Note: the PDK is modified. The flow below ran on IHP SG13G2 with a modified .lib file, in which the cells' delays, pin capacitances and power were randomly rescaled. The results are therefore not those of the original IHP SG13G2. The other PDK files (.lef, .gds, wire RC) are unchanged.

==> src/rtl/clk_div_scheduler_if.sv <==
// Configuration handshake bundle for the clock divider scheduler.
interface clk_div_scheduler_if #(
  parameter int CNT_W = 8
);
  logic             cfg_valid;
  logic             cfg_ready;
  logic [CNT_W-1:0] cfg_div;
  logic [CNT_W-1:0] cfg_high;
  logic             cfg_err;

  modport master (output cfg_valid, cfg_div, cfg_high, input cfg_ready, cfg_err);
  modport slave  (input cfg_valid, cfg_div, cfg_high, output cfg_ready, cfg_err);
endinterface

==> src/rtl/clk_div_scheduler.sv <==
// Run-time controller for a programmable clock divider: validates N/H requests and applies them
// only on period boundaries. Optional CLK_DIV_PERIOD_CNT_EN adds a saturating completed-period counter.
module clk_div_scheduler #(
  parameter int CNT_W        = 8,
  parameter int DEFAULT_DIV  = 4,
  parameter int DEFAULT_HIGH = 2
) (
  input  logic               clockin_i,
  input  logic               reset_i,
  input  logic               enable_i,
  clk_div_scheduler_if.slave cfg_if,
  output logic               clockout_o,
  output logic [CNT_W-1:0]   count_o,
  output logic               period_done_o,
  output logic [CNT_W-1:0]   active_div_o
`ifdef CLK_DIV_PERIOD_CNT_EN
  ,
  output logic [15:0]        period_cnt_o
`endif
);

  typedef enum logic [1:0] {IDLE, RUN, PEND, STOP} state_t;

  localparam logic [CNT_W-1:0] DEF_DIV  = CNT_W'(DEFAULT_DIV);
  localparam logic [CNT_W-1:0] DEF_HIGH = CNT_W'(DEFAULT_HIGH);
  localparam logic [CNT_W-1:0] ONE      = CNT_W'(1);
  localparam logic [CNT_W-1:0] TWO      = CNT_W'(2);

  state_t           state_q, state_d;
  logic [CNT_W-1:0] count_q, count_d;
  logic [CNT_W-1:0] div_q, div_d;
  logic [CNT_W-1:0] high_q, high_d;
  logic [CNT_W-1:0] sdiv_q, sdiv_d;
  logic [CNT_W-1:0] shigh_q, shigh_d;
  logic             clockout_q, clockout_d;
  logic             cfg_err_q, cfg_err_d;

  logic             accept;
  logic             cfg_ok;
  logic             take_cfg;
  logic             last_cycle;
  logic [CNT_W-1:0] count_inc;

  assign cfg_ok     = (cfg_if.cfg_div >= TWO) && (cfg_if.cfg_high != '0)
                      && (cfg_if.cfg_high < cfg_if.cfg_div);
  assign accept     = cfg_if.cfg_valid && cfg_if.cfg_ready;
  assign take_cfg   = accept && cfg_ok;
  assign last_cycle = (state_q != IDLE) && (count_q == div_q - ONE);
  assign count_inc  = count_q + ONE;

  always_comb begin
    state_d    = state_q;
    count_d    = count_q;
    clockout_d = clockout_q;
    div_d      = div_q;
    high_d     = high_q;
    sdiv_d     = sdiv_q;
    shigh_d    = shigh_q;
    cfg_err_d  = accept && !cfg_ok;

    case (state_q)
      IDLE: begin
        count_d    = '0;
        clockout_d = enable_i;
        if (take_cfg) begin
          div_d  = cfg_if.cfg_div;
          high_d = cfg_if.cfg_high;
        end
        if (enable_i) state_d = RUN;
      end
      default: begin
        if (last_cycle) begin
          // Wrap edge: the only place N/H may change while running, so no runt pulse.
          if (state_q == PEND) begin
            div_d  = sdiv_q;
            high_d = shigh_q;
          end else if (take_cfg) begin
            div_d  = cfg_if.cfg_div;
            high_d = cfg_if.cfg_high;
          end
          count_d    = '0;
          clockout_d = enable_i;
          state_d    = enable_i ? RUN : IDLE;
        end else begin
          count_d    = count_inc;
          clockout_d = (count_inc < high_q);
          if (take_cfg) begin
            sdiv_d  = cfg_if.cfg_div;
            shigh_d = cfg_if.cfg_high;
            state_d = PEND;
          end else if (state_q != PEND) begin
            state_d = enable_i ? RUN : STOP;
          end
        end
      end
    endcase
  end

  always_ff @(posedge clockin_i or posedge reset_i) begin
    if (reset_i) begin
      state_q    <= IDLE;
      count_q    <= '0;
      clockout_q <= 1'b0;
      cfg_err_q  <= 1'b0;
      div_q      <= DEF_DIV;
      high_q     <= DEF_HIGH;
      sdiv_q     <= '0;
      shigh_q    <= '0;
    end else begin
      state_q    <= state_d;
      count_q    <= count_d;
      clockout_q <= clockout_d;
      cfg_err_q  <= cfg_err_d;
      div_q      <= div_d;
      high_q     <= high_d;
      sdiv_q     <= sdiv_d;
      shigh_q    <= shigh_d;
    end
  end

  assign cfg_if.cfg_ready = (state_q != PEND);
  assign cfg_if.cfg_err   = cfg_err_q;
  assign clockout_o       = clockout_q;
  assign count_o          = count_q;
  assign period_done_o    = last_cycle;
  assign active_div_o     = div_q;

`ifdef CLK_DIV_PERIOD_CNT_EN
  logic [15:0] pcnt_q, pcnt_d;
  logic        cfg_applied;

  assign cfg_applied = ((state_q == IDLE) && take_cfg)
                       || (last_cycle && ((state_q == PEND) || take_cfg));

  always_comb begin
    pcnt_d = pcnt_q;
    if (cfg_applied)
      pcnt_d = '0;
    else if (last_cycle && (pcnt_q != 16'hFFFF))
      pcnt_d = pcnt_q + 16'd1;
  end

  always_ff @(posedge clockin_i or posedge reset_i) begin
    if (reset_i) pcnt_q <= '0;
    else         pcnt_q <= pcnt_d;
  end

  assign period_cnt_o = pcnt_q;
`endif

endmodule
==> src/flat_wrapper.sv <==
// flat-port wrapper written by rule: the top's interface ports become plain ports
module clk_div_scheduler_flat 
#(
  parameter int CNT_W        = 8,
  parameter int DEFAULT_DIV  = 4,
  parameter int DEFAULT_HIGH = 2
)
  (clockin_i, reset_i, enable_i, clockout_o, count_o, period_done_o, active_div_o, cfg_if_cfg_valid, cfg_if_cfg_div, cfg_if_cfg_high, cfg_if_cfg_ready, cfg_if_cfg_err);
  clk_div_scheduler_if #(.CNT_W(CNT_W)) cfg_if_i ();
  input  logic clockin_i;
  input  logic reset_i;
  input  logic enable_i;
  output logic clockout_o;
  output logic [CNT_W-1:0] count_o;
  output logic period_done_o;
  output logic [CNT_W-1:0] active_div_o;
  input wire logic [$bits(cfg_if_i.cfg_valid)-1:0] cfg_if_cfg_valid;
  input wire logic [$bits(cfg_if_i.cfg_div)-1:0] cfg_if_cfg_div;
  input wire logic [$bits(cfg_if_i.cfg_high)-1:0] cfg_if_cfg_high;
  output wire logic [$bits(cfg_if_i.cfg_ready)-1:0] cfg_if_cfg_ready;
  output wire logic [$bits(cfg_if_i.cfg_err)-1:0] cfg_if_cfg_err;
  assign cfg_if_i.cfg_valid = cfg_if_cfg_valid;
  assign cfg_if_i.cfg_div = cfg_if_cfg_div;
  assign cfg_if_i.cfg_high = cfg_if_cfg_high;
  assign cfg_if_cfg_ready = cfg_if_i.cfg_ready;
  assign cfg_if_cfg_err = cfg_if_i.cfg_err;
  clk_div_scheduler #(.CNT_W(CNT_W), .DEFAULT_DIV(DEFAULT_DIV), .DEFAULT_HIGH(DEFAULT_HIGH)) u_core (.clockin_i(clockin_i), .reset_i(reset_i), .enable_i(enable_i), .cfg_if(cfg_if_i), .clockout_o(clockout_o), .count_o(count_o), .period_done_o(period_done_o), .active_div_o(active_div_o));
endmodule
==> config.mk <==
export PLATFORM = ihp-sg13g2
export DESIGN_NAME = clk_div_scheduler_flat
export DESIGN_NICKNAME = d
export VERILOG_FILES = /design/src/rtl/clk_div_scheduler_if.sv /design/src/rtl/clk_div_scheduler.sv /design/src/flat_wrapper.sv
export SDC_FILE = /design/constraint.sdc
export NUM_CORES = 1
export LEC_CHECK = 0
export BUFFER_PORTS_ARGS = -buffer_cell sg13g2_buf_4
export CAP_MARGIN = 20
export CORE_MARGIN = 20
export CORE_UTILIZATION = 52
export CTS_BUF_LIST = sg13g2_buf_16
export CTS_CLUSTER_DIAMETER = 60
export DETAILED_ROUTE_END_ITERATION = 7
export LIB_FILES = /design/modified/sg13g2_stdcell_typ_1p20V_25C.lib
export PLACE_DENSITY_LB_ADDON = 0.25
export SYNTH_ARGS = -nofsm -noshare
export SYNTH_HDL_FRONTEND = slang
export SYNTH_SLANG_ARGS = --single-unit
==> constraint.sdc <==
create_clock -name clockin_i -period 2.88 [get_ports clockin_i]
set_clock_uncertainty 0.15 [all_clocks]
set_input_delay 0.144 -clock clockin_i [delete_from_list [all_inputs] [get_ports clockin_i]]
set_output_delay 0.144 -clock clockin_i [all_outputs]
set_load 0.05 [all_outputs]
==> ihp-sg13g2_excerpts/config.mk <==
# From ihp-sg13g2/config.mk (excerpt)
# A value set with ?= is a default, which the design's own settings replace.
export DONT_USE_CELLS += \
sg13g2_lgcp_1 \
sg13g2_sighold \
sg13g2_slgcp_1 \
sg13g2_dfrbp_2
export CORE_MARGIN ?= 17.5
export PLACE_DENSITY ?= 0.65
export MIN_ROUTING_LAYER    ?= Metal2
export MAX_ROUTING_LAYER    ?= Metal5
==> ihp-sg13g2_excerpts/tech.lef <==
# From ihp-sg13g2/lef/sg13g2_tech.lef (excerpt)
LAYER Metal2
  TYPE ROUTING ;
  DIRECTION VERTICAL ;
  PITCH 0.48 ;
  WIDTH 0.20 ;
END Metal2
LAYER Metal3
  TYPE ROUTING ;
  DIRECTION HORIZONTAL ;
  PITCH 0.42 ;
  WIDTH 0.20 ;
END Metal3
LAYER Metal4
  TYPE ROUTING ;
  DIRECTION VERTICAL ;
  PITCH 0.48 ;
  WIDTH 0.20 ;
END Metal4
LAYER Metal5
  TYPE ROUTING ;
  DIRECTION HORIZONTAL ;
  PITCH 0.42 ;
  WIDTH 0.20 ;
END Metal5
# From ihp-sg13g2/lef/sg13g2_stdcell.lef (excerpt)
SITE CoreSite
  CLASS CORE ;
  SIZE 0.48 BY 3.78 ;
END CoreSite
==> ihp-sg13g2_excerpts/setRC.tcl <==
# From ihp-sg13g2/setRC.tcl (excerpt)
# Resistance in kohm and capacitance in pF, per um of wire. Final timing uses extracted values instead.
set_layer_rc -layer Metal2 -resistance 2.53519E-03 -capacitance 1.69121E-04
set_layer_rc -layer Metal3 -resistance 1.54329E-03 -capacitance 1.82832E-04
set_layer_rc -layer Metal4 -resistance 6.31424E-04 -capacitance 1.66454E-04
set_layer_rc -layer Metal5 -resistance 6.84051E-04 -capacitance 8.57431E-05
set_wire_rc -signal -resistance 2.07259E-03 -capacitance 1.73072E-04
set_wire_rc -clock -resistance 2.48603E-03 -capacitance 1.44812E-04
==> ihp-sg13g2_excerpts/modified/cells.lib <==
/* modified .lib (not the original values) */
/* Excerpt of the modified library that the flow read. Cells: for some kinds of gate, the type with
   the most total area after synthesis (run 1). Some cells of the worst setup path after layout (run
   1) are included. Delay tables are given for some arcs of that path, cut to the rows and columns
   near its slews and loads. Of an arc's conditions, only those that set its delay on the path are
   kept. The other tables are samples, cut to their first index points. Everything else is left out.
   */
/* /design/modified/sg13g2_stdcell_typ_1p20V_25C.lib (modified) */
library (sg13g2_stdcell_typ_1p20V_25C) {
  delay_model : table_lookup;
  capacitive_load_unit (1,pf);
  leakage_power_unit : "1pW";
  time_unit : "1ns";
  voltage_unit : "1V";
  input_threshold_pct_fall : 50;
  input_threshold_pct_rise : 50;
  nom_voltage : 1.2;
  output_threshold_pct_fall : 50;
  output_threshold_pct_rise : 50;
  slew_lower_threshold_pct_fall : 20;
  slew_lower_threshold_pct_rise : 20;
  slew_upper_threshold_pct_fall : 80;
  slew_upper_threshold_pct_rise : 80;
  power_lut_template (POWER_7x7ds1) {
    variable_1 : input_transition_time;
    variable_2 : total_output_net_capacitance;
  }
  lu_table_template (TIMING_DELAY_7x7ds1) {
    variable_1 : input_net_transition;
    variable_2 : total_output_net_capacitance;
  }
  power_lut_template (passive_POWER_7x1ds1) {
    variable_1 : input_transition_time;
  }
  cell (sg13g2_a221oi_1) {
    area : 14.5152;
    cell_leakage_power : 219.42;
    pin (Y) {
      direction : "output";
      function : "!((A1*A2)+(B1*B2)+C1)";
      timing () {
        related_pin : "A2";
        timing_sense : negative_unate;
        timing_type : combinational;
        when : "(A1 * B1 * !B2 * !C1)";
        cell_rise (TIMING_DELAY_7x7ds1) {
          index_1 ("0.0186, 0.0966, 0.174");
          index_2 ("0.001, 0.0234");
          values ( \
            "0.189794, 0.509246", \
            "0.238221, 0.559685", \
            "0.27112, 0.597155" \
          );
        }
      }
    }
    pin (A1) {
      direction : "input";
      capacitance : 0.00228424;
    }
    pin (A2) {
      direction : "input";
      capacitance : 0.0023119;
    }
    pin (B1) {
      direction : "input";
      capacitance : 0.00225189;
    }
    pin (B2) {
      direction : "input";
      capacitance : 0.00232585;
    }
    pin (C1) {
      direction : "input";
      capacitance : 0.00219904;
    }
  }
  cell (sg13g2_and2_1) {
    area : 9.072;
    cell_leakage_power : 188.526;
    pin (X) {
      direction : "output";
      function : "(A*B)";
      timing () {
        related_pin : "A";
        timing_sense : positive_unate;
        timing_type : combinational;
        cell_rise (TIMING_DELAY_7x7ds1) {
          index_1 ("0.0186, 0.0966, 0.174");
          index_2 ("0.001, 0.0234, 0.039");
          values ( \
            "0.0643086, 0.13103, 0.173421", \
            "0.0955326, 0.163198, 0.205516", \
            "0.116023, 0.184489, 0.227027" \
          );
        }
      }
    }
    pin (A) {
      direction : "input";
      capacitance : 0.00203405;
    }
    pin (B) {
      direction : "input";
      capacitance : 0.0020289;
    }
  }
  cell (sg13g2_buf_4) {
    area : 14.5152;
    cell_leakage_power : 786.035;
    pin (X) {
      direction : "output";
      function : "A";
    }
    pin (A) {
      direction : "input";
      capacitance : 0.00399832;
    }
  }
  cell (sg13g2_dfrbpq_1) {
    area : 48.9888;
    cell_leakage_power : 1291.61;
    pin (Q) {
      direction : "output";
      function : "IQ";
      timing () {
        related_pin : "CLK";
        timing_sense : non_unate;
        timing_type : rising_edge;
        cell_rise (TIMING_DELAY_7x7ds1) {
          index_1 ("0.0186, 0.0966");
          index_2 ("0.001, 0.0234");
          values ( \
            "0.15006, 0.212694", \
            "0.186128, 0.249314" \
          );
        }
      }
    }
    pin (CLK) {
      direction : "input";
      capacitance : 0.0025758;
      internal_power () {
        rise_power (passive_POWER_7x1ds1) {
          index_1 ("0.0186, 0.0966, 0.174");
          values ( \
            "0.0159074, 0.0153511, 0.0153891" \
          );
        }
      }
    }
    pin (D) {
      direction : "input";
      capacitance : 0.00132025;
    }
    pin (RESET_B) {
      direction : "input";
      capacitance : 0.00473059;
    }
    ff (IQ,IQN) {
      clear : "RESET_B'";
      clocked_on : "CLK";
      next_state : "D";
    }
  }
  cell (sg13g2_dlygate4sd3_1) {
    area : 16.3296;
    pin (X) {
      direction : "output";
      function : "A";
      timing () {
        related_pin : "A";
        timing_sense : positive_unate;
        timing_type : combinational;
        cell_rise (TIMING_DELAY_7x7ds1) {
          index_1 ("0.0186, 0.0966");
          index_2 ("0.001, 0.0234");
          values ( \
            "0.558983, 0.685187", \
            "0.624784, 0.75105" \
          );
        }
      }
    }
    pin (A) {
      direction : "input";
      capacitance : 0.00162189;
    }
  }
  cell (sg13g2_inv_1) {
    area : 5.4432;
    cell_leakage_power : 159.398;
    pin (Y) {
      direction : "output";
      function : "!(A)";
      timing () {
        related_pin : "A";
        timing_sense : negative_unate;
        timing_type : combinational;
        cell_fall (TIMING_DELAY_7x7ds1) {
          index_1 ("0.0186, 0.0966, 0.174, 0.3294, 0.6408");
          index_2 ("0.001, 0.0234");
          values ( \
            "0.0242582, 0.0880208", \
            "0.0484147, 0.143777", \
            "0.0614963, 0.185312", \
            "0.0780411, 0.247465", \
            "0.100731, 0.339272" \
          );
        }
      }
    }
    pin (A) {
      direction : "input";
      capacitance : 0.00215059;
    }
  }
  cell (sg13g2_mux2_1) {
    area : 18.144;
    cell_leakage_power : 421.24;
    pin (X) {
      direction : "output";
      function : "(!S*A0)+(S*A1)";
      timing () {
        related_pin : "S";
        timing_sense : negative_unate;
        timing_type : combinational;
        when : "(A0 * !A1)";
        cell_fall (TIMING_DELAY_7x7ds1) {
          index_1 ("0.0966, 0.174");
          index_2 ("0.001, 0.0234");
          values ( \
            "0.266588, 0.368895", \
            "0.299562, 0.401687" \
          );
        }
      }
      internal_power () {
        related_pin : "S";
        rise_power (POWER_7x7ds1) {
          index_1 ("0.0186, 0.0966, 0.174");
          index_2 ("0.001, 0.0234, 0.039");
          values ( \
            "0.0146136, 0.0152264, 0.0152706", \
            "0.0144665, 0.0150482, 0.0151423", \
            "0.0144163, 0.014884, 0.0149832" \
          );
        }
      }
    }
    pin (A0) {
      direction : "input";
      capacitance : 0.00247469;
    }
    pin (A1) {
      direction : "input";
      capacitance : 0.0025673;
    }
    pin (S) {
      direction : "input";
      capacitance : 0.00449478;
    }
  }
  cell (sg13g2_nand2_1) {
    area : 7.2576;
    cell_leakage_power : 205.551;
    pin (Y) {
      direction : "output";
      function : "!(A*B)";
    }
    pin (A) {
      direction : "input";
      capacitance : 0.0023376;
    }
    pin (B) {
      direction : "input";
      capacitance : 0.00241228;
    }
  }
  cell (sg13g2_nand4_1) {
    area : 10.8864;
    pin (Y) {
      direction : "output";
      function : "!(A*B*C*D)";
      timing () {
        related_pin : "B";
        timing_sense : negative_unate;
        timing_type : combinational;
        cell_rise (TIMING_DELAY_7x7ds1) {
          index_1 ("0.0186, 0.0966, 0.174");
          index_2 ("0.001, 0.0234");
          values ( \
            "0.0362423, 0.109802", \
            "0.0694689, 0.16028", \
            "0.0879548, 0.201232" \
          );
        }
      }
    }
    pin (A) {
      direction : "input";
      capacitance : 0.00232553;
    }
    pin (B) {
      direction : "input";
      capacitance : 0.00243838;
    }
    pin (C) {
      direction : "input";
      capacitance : 0.00245355;
    }
    pin (D) {
      direction : "input";
      capacitance : 0.00242947;
    }
  }
  cell (sg13g2_nor3_1) {
    area : 9.072;
    cell_leakage_power : 220.595;
    pin (Y) {
      direction : "output";
      function : "!(A+B+C)";
      timing () {
        related_pin : "A";
        timing_sense : negative_unate;
        timing_type : combinational;
        cell_rise (TIMING_DELAY_7x7ds1) {
          index_1 ("0.0186, 0.0966");
          index_2 ("0.001, 0.0234");
          values ( \
            "0.0806049, 0.289382", \
            "0.107457, 0.318133" \
          );
        }
      }
    }
    pin (A) {
      direction : "input";
      capacitance : 0.00261955;
    }
    pin (B) {
      direction : "input";
      capacitance : 0.00262937;
    }
    pin (C) {
      direction : "input";
      capacitance : 0.00252192;
    }
  }
  cell (sg13g2_o21ai_1) {
    area : 9.072;
    cell_leakage_power : 258.346;
    pin (Y) {
      direction : "output";
      function : "!((A1+A2)*B1)";
      timing () {
        related_pin : "A1";
        timing_sense : negative_unate;
        timing_type : combinational;
        cell_rise (TIMING_DELAY_7x7ds1) {
          index_1 ("0.0966, 0.174, 0.3294");
          index_2 ("0.0234, 0.039, 0.0648");
          values ( \
            "0.291876, 0.414586, 0.61669", \
            "0.323492, 0.446651, 0.648994", \
            "0.381354, 0.509684, 0.714284" \
          );
        }
      }
      internal_power () {
        related_pin : "B1";
        rise_power (POWER_7x7ds1) {
          index_1 ("0.0186, 0.0966, 0.174");
          index_2 ("0.001, 0.0234");
          values ( \
            "0.00308979, 0.00402677", \
            "0.00280998, 0.00359615", \
            "0.0030805, 0.00333223" \
          );
        }
      }
    }
    pin (A1) {
      direction : "input";
      capacitance : 0.00293325;
    }
    pin (A2) {
      direction : "input";
      capacitance : 0.00290632;
    }
    pin (B1) {
      direction : "input";
      capacitance : 0.00279238;
    }
  }
  cell (sg13g2_or2_1) {
    area : 9.072;
    cell_leakage_power : 235.535;
    pin (X) {
      direction : "output";
      function : "(A+B)";
      timing () {
        related_pin : "A";
        timing_sense : positive_unate;
        timing_type : combinational;
        cell_rise (TIMING_DELAY_7x7ds1) {
          index_1 ("0.0186, 0.0966");
          index_2 ("0.001, 0.0234");
          values ( \
            "0.0546757, 0.118671", \
            "0.0907245, 0.155227" \
          );
        }
      }
    }
    pin (A) {
      direction : "input";
      capacitance : 0.0017775;
    }
    pin (B) {
      direction : "input";
      capacitance : 0.00165393;
    }
  }
  cell (sg13g2_xnor2_1) {
    area : 14.5152;
    cell_leakage_power : 270.726;
    pin (Y) {
      direction : "output";
      function : "!(A^B)";
      timing () {
        related_pin : "A";
        timing_sense : non_unate;
        timing_type : combinational;
        cell_rise (TIMING_DELAY_7x7ds1) {
          index_1 ("0.0186, 0.0966, 0.174");
          index_2 ("0.001, 0.0234, 0.039");
          values ( \
            "0.0582038, 0.199464, 0.295691", \
            "0.0876734, 0.233884, 0.330501", \
            "0.105981, 0.263613, 0.361064" \
          );
        }
      }
    }
    pin (A) {
      direction : "input";
      capacitance : 0.00528448;
    }
    pin (B) {
      direction : "input";
      capacitance : 0.00478301;
    }
  }
}
Results with the modified .lib:
[Use of the excerpt's cells after synthesis (run 1)]
Instances and area
  dfrbpq_1: count 44, total area 2155.5 µm²
  o21ai_1: count 41, total area 372.0 µm²
  mux2_1: count 16, total area 290.3 µm²
  inv_1: count 39, total area 212.3 µm²
  nor3_1: count 21, total area 190.5 µm²
  and2_1: count 17, total area 154.2 µm²
  xnor2_1: count 10, total area 145.2 µm²
  a221oi_1: count 7, total area 101.6 µm²
  buf_4: count 4, total area 58.1 µm²
  nand2_1: count 8, total area 58.1 µm²
  or2_1: count 6, total area 54.4 µm²
  nand4_1: count 2, total area 21.8 µm²
  other types (16): count 73, total area 743.7 µm²
  all cells: count 288, total area 4557.5 µm²

[Cell delays on the worst setup path of the routed design (run 1)]
Loads are pin plus wire capacitance. Wire resistance can move a delay away from a plain table lookup.
Start of the path
  kind: input -> register
  arrival at the input port: 0.1440 ns
Arcs
  dlygate4sd3_1: pins A to X, edges rise to rise, wire delay to the input 0.0000 ns, input transition 0.0001 ns, load capacitance 0.0056 pF, cell delay 0.5693 ns
  buf_4: pins A to X, edges rise to rise, wire delay to the input 0.0000 ns, input transition 0.0707 ns, load capacitance 0.0128 pF, cell delay 0.1757 ns
  inv_1: pins A to Y, edges rise to fall, wire delay to the input 0.0001 ns, input transition 0.0516 ns, load capacitance 0.0118 pF, cell delay 0.0715 ns
  a221oi_1: pins A2 to Y, edges fall to rise, wire delay to the input 0.0000 ns, input transition 0.0578 ns, load capacitance 0.0042 pF, cell delay 0.2596 ns
  a221oi_1: pins B2 to Y, edges rise to fall, wire delay to the input 0.0000 ns, input transition 0.1963 ns, load capacitance 0.0037 pF, cell delay 0.1900 ns
  o21ai_1: pins A1 to Y, edges fall to rise, wire delay to the input 0.0000 ns, input transition 0.1292 ns, load capacitance 0.0289 pF, cell delay 0.3485 ns
  inv_1: pins A to Y, edges rise to fall, wire delay to the input 0.0004 ns, input transition 0.3530 ns, load capacitance 0.0072 pF, cell delay 0.1277 ns
  nand4_1: pins B to Y, edges fall to rise, wire delay to the input 0.0001 ns, input transition 0.0957 ns, load capacitance 0.0069 pF, cell delay 0.0930 ns
  buf_4: pins A to X, edges rise to rise, wire delay to the input 0.0000 ns, input transition 0.0685 ns, load capacitance 0.0335 pF, cell delay 0.2011 ns
  buf_2: pins A to X, edges rise to rise, wire delay to the input 0.0009 ns, input transition 0.0806 ns, load capacitance 0.0381 pF, cell delay 0.2320 ns
  mux2_1: pins S to X, edges rise to fall, wire delay to the input 0.0004 ns, input transition 0.1411 ns, load capacitance 0.0022 pF, cell delay 0.2912 ns
End of the path
  data arrival time: 2.7058 ns
  data required time: 2.9039 ns
  slack: 0.1981 ns

Results with the modified .lib:
==> flow_summary.yaml, run 1 <==
run_status:
  run_status: "completed"
power_and_ir_drop:
  swShare_pct: 9.613
  power_frac_clock_pct: 44.6
  ir_drop_mv: 2.773
  p_leak_nw: 426.4
  combPwrFrac_pct: 3.0
  seqPwrFrac_pct: 52.4
  p_int_mw: 2.018
  power_density_nw_per_um2: 391.8
  p_switching_mw: 0.2147
  power_mw: 2.233
floorplanning:
  fp-row-count: 24
  io-pin-count: 40
  die_height_um: 133.6
  die_x_um: 133.6
  core_area_um2: 8448
  start_util_pct: 53.95
  tap_cells: 0
  die_area_um2: 17850
yosys:
  synthSimpleGateAreaFrac_pct: 19.51
  syn_nets: 308
  synth_area_per_cell_um2: 15.83
  synth_most_common_cell: "dfrbpq_1"
  syn_area_um2: 4558
  yosysTopAreaCell: "dfrbpq_1"
  synth-seq-area-share_pct: 47.30
  synth_ff_type: "dfrbpq_1"
  synth_comb_area_leader: "simple AND/OR/NAND/NOR gates"
  synth_warnings: 1
  synth-seq-cells: 44
  synth_top_area_share_pct: 47.30
  ys_top_cells_by_area: "dfrbpq_1, o21ai_1, mux2_1"
  synth_compound_area_share_pct: 13.17
  ys_types: 28
  synthMuxAreaShare_pct: 6.370
  synth-xor-area-share_pct: 5.414
  synthCells: 288
  ys_top_cells_by_count: "dfrbpq_1, o21ai_1, inv_1"
hold_path:
  hp-start: "cfg_if_cfg_high[7]"
  min_path_cells: 2
  hold_path.class: "primary input to register"
  holdPathEnd: "u_core.shigh_q[7]$_DFFE_PP0P_"
worst_setup_path:
  cp.required_ns: 2.90
  cp_cell_sequence: "dlygate4sd3_1, buf_4, inv_1, a221oi_1, a221oi_1, o21ai_1, inv_1, nand4_1, buf_4, buf_2, mux2_1"
  crit_fanout: 7
  worst-r2r-cell-count: 9
  cp-start-kind: "primary input"
  path_delay_family: "buffers and inverters"
  critPathMaxStageDelay_ns: 0.57
  crit_arrival_ns: 2.71
  cp_num_buf_inv: 6
  setup.worst_path.end_class: "register"
  regToRegSetupSlack_ns: 0.65
  cpMaxStageDelayCell: "dlygate4sd3_1"
  timing_worst_setup_path_type: "primary input to register"
  r2r_start: "u_core.active_div_o[1]$_DFFE_PP0P_"
  r2r_end: "u_core.shigh_q[7]$_DFFE_PP0P_"
routing:
  route.detailed.drc: 0
  vias_per_cell: 5.842
  vias: 2109
  drtIter0Drc: 92
  first_pass_iters: 4
  postRouteAntennaNets: 0
  wire_per_inst_um: 23.51
  drt_wl_total_um: 8486
clocking:
  cts_buffers: 9
  max-clock-path-buffers: 2
  root_buffer: "buf_16"
  h-tree-depth: 3
  clock_latency_ns: 0.29
  cts_sinks: 44
  ctsResizeCount: 0
  clkSlewWorstSetupHoldPaths_ns: 0.04
  tritoncts: "done"
final_layout:
  final_core_util_pct: 67.48
  multi_input_area_um2: 2027
  final.fill_count: 426
  finish.instance_area_um2: 5701
  area_growth_pct: 25.08
  fin_nets: 379
  drive_above_1_share_pct: 14.13
  antennaDiodeCount: 0
  seqCellArea_um2: 2156
placement:
  numPortBuffers: 39
  dp_slack_ns: 0.3824
  place_area_um2: 5115
  gp_congestion: 0.5124
  dp_hpwl_um: 6734
sta:
  maxSlewViolCount: 0
  period_share_pct: 93.12
  fin_crit_ns: 2.682
  fin_ws_ns: 0.1981
  rsz0062_at_grt: "no"
  drv_fanout: 0
  slew_headroom_pct: 85.90
  tightestPinTransition_ns: 0.3536
  max_freq_mhz: 372.9
  finalSetupTns_ns: 0
  hold_viol_final: 0
  setup_viol_count_final: 0
flow_run:
  cap_violations: 0
grt:
  grt_usage_pct: 6.864
  grt-ovfl-total: 0
  grt_pass1_vias: 2187
  antenna_found_initial: 0
  grt_max_degree: 9
  grt_pass1_wl_um: 13580
==> cells in the final DEF (no fill, tap or decap), types with 3 or more instances in the layout <==
| cell | n |
|---|---|
| a21oi_1 | 4 |
| a221oi_1 | 7 |
| a22oi_1 | 6 |
| and2_1 | 17 |
| buf_1 | 26 |
| buf_16 | 9 |
| buf_4 | 40 |
| dfrbpq_1 | 44 |
| dlygate4sd3_1 | 6 |
| inv_1 | 43 |
| mux2_1 | 16 |
| nand2_1 | 8 |
| nand2b_1 | 5 |
| nand3_1 | 5 |
| nor2_1 | 18 |
| nor2b_1 | 9 |
| nor3_1 | 21 |
| nor4_1 | 3 |
| o21ai_1 | 41 |
| or2_1 | 6 |
| xnor2_1 | 10 |
| xor2_1 | 7 |
==> power groups by stage <==
stage	registers, mW	clock network, mW	logic [mW]
floorplan	1.19	0	0.0240
global placement	1.18	0	0.0585
detailed placement	1.18	0	0.0591
CTS	1.17	1.00	0.0679
global route	1.17	1.02	0.0731
finish	1.17	0.996	0.0679
==> state kept, by name (all words and copies together), names as in the netlist <==
| name | cells |
|---|---|
| u_core.active_div_o | 8 |
| u_core.cfg_if.cfg_err | 1 |
| u_core.clockout_o | 1 |
| u_core.count_o | 8 |
| u_core.high_q | 8 |
| u_core.sdiv_q | 8 |
| u_core.shigh_q | 8 |
| u_core.state_q | 2 |
==> routing by layer <==
metal	wire length (um)	up-vias	global-route usage (%)	part of all wire [%]
Metal5	0	-	0	0
Metal2	4349	938	17.18	51
Metal3	4013	23	11.04	47
Metal1	-	1148	-	-
Metal4	123	0	0	1.4
==> logic make-up (layout without fill, tap and decap cells) <==
| family | Yosys count | after routing |
|---|---|---|
| simple gates | 99 | 99 |
| compound gates | 60 | 60 |
| buf+inv | 52 | 125 |
| flops | 44 | 44 |
| xor+xnor | 17 | 17 |
| mux | 16 | 16 |
==> worst max-delay path by stage <==
| stage | startpoint | to | depth (start not counted) |
|---|---|---|---|
| finish | cfg_if_cfg_high[1] | u_core.shigh_q[7]$_DFFE_PP0P_ | 11 |
| global route | cfg_if_cfg_high[1] | u_core.shigh_q[1]$_DFFE_PP0P_ | 11 |
| CTS | cfg_if_cfg_high[5] | u_core.shigh_q[7]$_DFFE_PP0P_ | 10 |
| detailed placement | cfg_if_cfg_high[6] | u_core.shigh_q[7]$_DFFE_PP0P_ | 9 |
| global placement | cfg_if_cfg_high[6] | u_core.shigh_q[2]$_DFFE_PP0P_ | 9 |
| floorplan | u_core.active_div_o[1]$_DFFE_PP0P_ | u_core.sdiv_q[2]$_DFFE_PP0P_ | 10 |
==> final cells by class <==
| class | count | share of cell area (%) |
|---|---|---|
| Clock buffer | 9 | 7.161 |
| Clock inverter | 4 | 0.3819 |
| Multi-Input combinational cell | 192 | 35.55 |
| Timing Repair Buffer | 73 | 15.37 |
| Sequential cell | 44 | 37.81 |
| Inverter | 39 | 3.724 |
==> through the flow <==
stage | cells | hold WS [ns]
floorplan | 288 | 0.1062
global placement | 335 | 0.1590
detailed placement | 335 | 0.1623
CTS | 354 | 0.002733
global route | 361 | 0.01049
finish | 361 | 0.01620
==> timing repair <==
item,CTS,global route
setup buffers,0,7
endpoints found under the setup margin,0,19
hold buffers,6,0
hold endpoints to repair,8,0
(Power assumes the default switching activity.)
==> run 2, diff against run 1 <==
Settings changed: ABC_AREA set to 1.
Results with the modified .lib:
==> flow_summary.yaml, run 2 <==
yosys:
  syn_nets: 393
  synth_most_common_cell: "nand2_1"
  yosysTopAreaCell: "dfrbpq_1"
  synthCells: 373
  synth-seq-area-share_pct: 43.97
  synth_ff_type: "dfrbpq_1"
  synth_area_per_cell_um2: 13.14
  synth_top_area_share_pct: 43.97
  syn_area_um2: 4903
  ys_top_cells_by_count: "nand2_1, nor2_1, inv_1"
  synth_warnings: 1
  synth-seq-cells: 44
  ys_top_cells_by_area: "dfrbpq_1, nand2_1, nor2_1"
  ys_types: 28
routing:
  postRouteAntennaNets: 0
  vias: 2480
  drt_wl_total_um: 9468
  drtIter0Drc: 112
  vias_per_cell: 5.380
  first_pass_iters: 4
  wire_per_inst_um: 20.54
  route.detailed.drc: 0
worst_setup_path:
  cp_num_buf_inv: 6
  r2r_end: "u_core.active_div_o[7]$_DFFE_PP0P_"
  critPathMaxStageDelay_ns: 0.59
  setup.worst_path.end_class: "register"
  crit_path_frequent_cell: "nand2_1"
  cp.required_ns: 2.89
  cp-start-kind: "primary input"
  cp_cell_sequence: "dlygate4sd3_1, buf_4, inv_2, nor2_2, inv_1, nor2b_1, nand2_1, nand2_1, nand2_1, nand2_1, nand2_1, nand2_1, nand2_2, nand3_1, nor2_2, buf_8, buf_1, nand2_1, o21ai_1"
  timing_worst_setup_path_type: "primary input to register"
  worst-r2r-cell-count: 14
  path_delay_family: "buffers and inverters"
  r2r_start: "u_core.active_div_o[0]$_DFFE_PP0P_"
  regToRegSetupSlack_ns: 0.61
  cpMaxStageDelayCell: "dlygate4sd3_1"
  crit_fanout: 8
  crit_arrival_ns: 2.55
grt:
  grt_max_degree: 9
  grt-ovfl-total: 0
  grt_usage_pct: 7.106
  grt_pass1_wl_um: 15320
  grt_pass1_vias: 2537
  antenna_found_initial: 0
final_layout:
  fin_nets: 479
  final_core_util_pct: 71.70
  layout_common_cells: "nand2_1, nor2_1, inv_1"
  layout_commonest_cell: "nand2_1"
  antennaDiodeCount: 0
  final.fill_count: 422
  area_growth_pct: 28.02
  drive_above_1_share_pct: 17.14
power_and_ir_drop:
  ir_drop_mv: 7.423
  p_leak_nw: 424.4
  power_density_nw_per_um2: 625.2
placement:
  numPortBuffers: 39
  dp_hpwl_um: 7224
  dp_slack_ns: 0.6139
  gp_congestion: 0.5183
clocking:
  clock_latency_ns: 0.29
  cts_sinks: 44
  ctsResizeCount: 0
  max-clock-path-buffers: 2
  h-tree-depth: 3
  root_buffer: "buf_16"
  tritoncts: "done"
  cts_buffers: 9
  clkSlewWorstSetupHoldPaths_ns: 0.04
sta:
  setup_viol_count_final: 0
  max_freq_mhz: 394.3
  slew_headroom_pct: 85.12
  drv_fanout: 0
  tightestPinTransition_ns: 0.3732
  finalSetupTns_ns: 0
  period_share_pct: 88.06
  fin_crit_ns: 2.536
  maxSlewViolCount: 0
  rsz0062_at_grt: "no"
  hold_viol_final: 0
  fin_ws_ns: 0.3437
floorplanning:
  die_x_um: 137.1
  fp-row-count: 24
  start_util_pct: 56.01
  io-pin-count: 40
  tap_cells: 0
  core_area_um2: 8753
  die_height_um: 137.1
  die_area_um2: 18800
run_status:
  run_status: "completed"
flow_run:
  cap_violations: 0
hold_path:
  hold_path.class: "primary input to asynchronous set/reset pin"
-- run 2: cell types whose count changed in the layout (fill, tap and decap cells not counted), moves of 4 or more --
| cell | change |
|---|---|
| nor2_1 | +34 |
| nor2_2 | +8 |
| nand2_2 | +17 |
| nand2_1 | +92 |
| or2_1 | -5 |
| o21ai_1 | -19 |
| mux2_1 | -16 |
| xor2_1 | -4 |
| a221oi_1 | -7 |
| nor3_1 | -16 |
| and2_1 | -14 |
| nand4_1 | +12 |
| inv_1 | +7 |
| dlygate4sd3_1 | +11 |
-- run 2: cell type report --
type	instances	area (um2)	area share, %
multi-input combinational	270	2344	37.35
inverter	49	275.8	4.394
clock inverter	4	21.77	0.3469
sequential	44	2156	34.35
clock buffer	9	408.2	6.505
timing repair buffer	85	1071	17.06
-- run 2: cell families after synthesis --
kind of cell              after synthesis  synth area share, %
DFF                                    44                43.97
AOI/OAI and AO/OA                      29                5.475
buffers and inverters                  59                8.216
and+or+nand+nor                       228                38.49
xor gates and xnor gates               13                3.849
-- run 2: how the worst max path moves through the flow --
stage,startpoint,to,cells after the start
after floorplan,u_core.active_div_o[0]$_DFFE_PP0P_,u_core.shigh_q[1]$_DFFE_PP0P_,14
after global placement,u_core.active_div_o[0]$_DFFE_PP0P_,u_core.active_div_o[7]$_DFFE_PP0P_,14
after detailed placement,u_core.active_div_o[0]$_DFFE_PP0P_,u_core.active_div_o[7]$_DFFE_PP0P_,14
after CTS,cfg_if_cfg_high[2],u_core.shigh_q[5]$_DFFE_PP0P_,19
after global routing,cfg_if_cfg_div[1],u_core.shigh_q[5]$_DFFE_PP0P_,19
final,cfg_if_cfg_div[1],u_core.shigh_q[5]$_DFFE_PP0P_,19
-- run 2: metal layers --
layer	vias up	track usage [%]	wire length [um]
Metal3	26	11.11	4207
Metal4	0	0	200
Metal1	1368	-	-
Metal5	-	0	0
Metal2	1086	18.18	5060
-- run 2: worst register-to-register path: cells and delay by family (launching register included) --
kind / cells / stage delay [ns]
flops: 1 / 0.22
simple gates: 10 / 1.08
buf+inv: 3 / 0.56
xor+xnor: 1 / 0.16
-- run 2: power breakdown --
part | switching, mW | internal, mW | total (mW)
clock network | 0.187 | 0.807 | 0.994
logic | 0.547 | 0.561 | 1.11
registers | 0.116 | 1.71 | 1.82
-- run 2: what timing repair did --
| item | 4_1_cts | 5_1_grt |
|---|---|---|
| endpoints found under the setup margin | 0 | 4 |
| endpoints found under the hold margin | 18 | 0 |
| hold buffers | 17 | 0 |
| setup buffers | 0 | 3 |
-- run 2: through the flow --
step	power (mW)	hold slack, ns	area (um2)	instances
final	3.924	0.1015	6276	461
after global routing	4.081	0.1251	6276	461
after CTS	3.935	0.09466	6254	458
after detailed placement	2.913	0.1400	5547	428
after global placement	2.890	0.1369	5547	428
after floorplan	2.546	0.09323	4903	373
==> run 3, diff against run 2 <==
Settings changed: CORE_ASPECT_RATIO set to 1.25, CORE_UTILIZATION 52 to 35, CTS_BUF_LIST sg13g2_buf_16 to unset.
Results with the modified .lib:
==> flow_summary.yaml, run 3 (same netlist as run 2, synthesis figures left out) <==
run_status:
  run_status: "completed"
worst_setup_path:
  crit_path_frequent_cell: "nand2_1"
  cp-start-kind: "primary input"
  path_delay_family: "buffers and inverters"
  cp_num_buf_inv: 5
  cpMaxStageDelayCell: "dlygate4sd3_1"
  timing_worst_setup_path_type: "primary input to register"
  cp.required_ns: 3.01
  critPathMaxStageDelay_ns: 0.58
  crit_arrival_ns: 2.53
  crit_fanout: 7
  cp_cell_sequence: "dlygate4sd3_1, buf_4, inv_2, nand2_1, nand2_1, nor2_2, nand2_1, nand2_1, nand2_1, nand2_1, nand2_1, nand2_2, nand3_1, nor2_2, buf_2, buf_1, nand2_2, o21ai_1"
  setup.worst_path.end_class: "register"
hold_path:
  hold_path.class: "primary input to register"
power_and_ir_drop:
  p_switching_mw: 0.7837
  seqPwrFrac_pct: 55.0
  p_leak_nw: 989.5
  swShare_pct: 23.91
  power_frac_clock_pct: 11.5
  p_int_mw: 2.493
  combPwrFrac_pct: 33.5
  power_density_nw_per_um2: 548.8
  ir_drop_mv: 11.33
  power_mw: 3.278
routing:
  wl_metal4_um: 112
  drtIter0Drc: 82
  metal3_length_um: 4248
  drt_wl_total_um: 9448
  vias: 2421
  wire_per_inst_um: 20.72
  vias_per_cell: 5.309
  wl_metal2_um: 5087
  first_pass_iters: 4
  route.detailed.drc: 0
  postRouteAntennaNets: 0
clocking:
  clkSlewWorstSetupHoldPaths_ns: 0.07
  h-tree-depth: 3
  clock_latency_ns: 0.41
  max-clock-path-buffers: 2
  tritoncts: "done"
  cts_buffers: 9
  root_buffer: "buf_4"
  cts_sinks: 44
  ctsResizeCount: 0
floorplanning:
  start_util_pct: 36.12
  tap_cells: 0
  die_height_um: 172.3
  die_x_um: 145.9
  fp-row-count: 34
  io-pin-count: 40
  die_area_um2: 25130
  core_area_um2: 13570
placement:
  placed_cells: 425
  numPortBuffers: 39
  dp_hpwl_um: 7654
  gp_congestion: 0.5036
sta:
  fin_crit_ns: 2.397
  setup_viol_count_final: 0
  max_freq_mhz: 417.2
  slew_headroom_pct: 85.84
  period_share_pct: 83.22
  tightestPinTransition_ns: 0.3551
  finalSetupTns_ns: 0
  drv_fanout: 0
  rsz0062_at_grt: "no"
  maxSlewViolCount: 0
  hold_viol_final: 0
grt:
  grt_pass1_wl_um: 15440
  grt_usage_pct: 5.441
  grt-ovfl-total: 0
  grt_pass1_vias: 2583
  grt_max_degree: 9
  antenna_found_initial: 0
final_layout:
  antennaDiodeCount: 0
  layout_common_cells: "nand2_1, nor2_1, buf_4"
  fin_cells: 456
  drive_above_1_share_pct: 18.42
  area_growth_pct: 21.84
  fin_nets: 474
  layout_commonest_cell: "nand2_1"
  final.fill_count: 858
flow_run:
  cap_violations: 0
==> run 3: changes by cell type in the layout (fill, tap and decap cells not counted) <==
| cell | change |
|---|---|
| buf_2 | +6 |
| buf_4 | +9 |
| inv_1 | -4 |
| buf_16 | -9 |
| buf_8 | -1 |
| dlygate4sd3_1 | +1 |
| buf_1 | -7 |
==> run 3: timing repair <==
action,4_1_cts,5_1_grt
hold endpoints to repair,35,0
setup buffers,0,0
hold buffers,18,0
==> run 3: cell type report <==
type | count | area, um2 | area share [%]
Multi-Input combinational cell | 270 | 2344 | 39.25
Timing Repair Buffer | 80 | 1031 | 17.25
Sequential cell | 44 | 2156 | 36.09
Clock buffer | 13 | 166.9 | 2.795
Inverter | 49 | 275.8 | 4.617
==> run 3: worst paths after layout <==
path | end | from | slack (ns) | cells after the start
min in group asynchronous | u_core.shigh_q[6]$_DFFE_PP0P_ | reset_i | 0.59 | 3
min reg2reg | u_core.high_q[0]$_DFFE_PP0P_ | u_core.high_q[0]$_DFFE_PP0P_ | 0.15 | 2
max in group asynchronous | u_core.sdiv_q[1]$_DFFE_PP0P_ | reset_i | 1.07 | 5
max reg2reg | u_core.shigh_q[3]$_DFFE_PP0P_ | u_core.active_div_o[0]$_DFFE_PP0P_ | 0.71 | 15
min | u_core.active_div_o[1]$_DFFE_PP0P_ | cfg_if_cfg_valid | 0.04 | 7
max | u_core.shigh_q[3]$_DFFE_PP0P_ | cfg_if_cfg_div[3] | 0.48 | 18
==> run 3: worst min-delay path, delay by kind of cell <==
kind / cells / cell delay (ns)
AND/OR/NAND/NOR: 5 / 0.29
buffers and inverters: 2 / 0.14
==> run 3: power by group through the flow <==
stage	combinational, mW	sequential, mW	clock, mW
2_1_floorplan	0.619	1.93	0
3_3_place_gp	1.08	1.83	0
3_5_place_dp	1.08	1.83	0
4_1_cts	1.11	1.81	0.386
5_1_grt	1.22	1.83	0.411
6_report	1.10	1.80	0.377
==> run 3: metrics by stage <==
| step | setup slack, ns | hold slack [ns] | cell area [um2] | utilization, % |
|---|---|---|---|---|
| finish | 0.4831 | 0.04413 | 5973 | 44.01 |
| global route | 0.2759 | 0.09120 | 5973 | 44.01 |
| global placement | 0.7854 | 0.1294 | 5512 | 40.62 |
| detailed placement | 0.7319 | 0.1383 | 5512 | 40.62 |
| floorplan | 1.058 | 0.09323 | 4903 | - |
| CTS | 0.5263 | 0.02539 | 5973 | 44.01 |
==> run 3: per-layer routing <==
layer   part of all wire [%]  global-route usage (%)
Metal2                    54                   14.13
Metal3                    45                   8.430
Metal4                   1.2                       0
Metal5                     0                       0
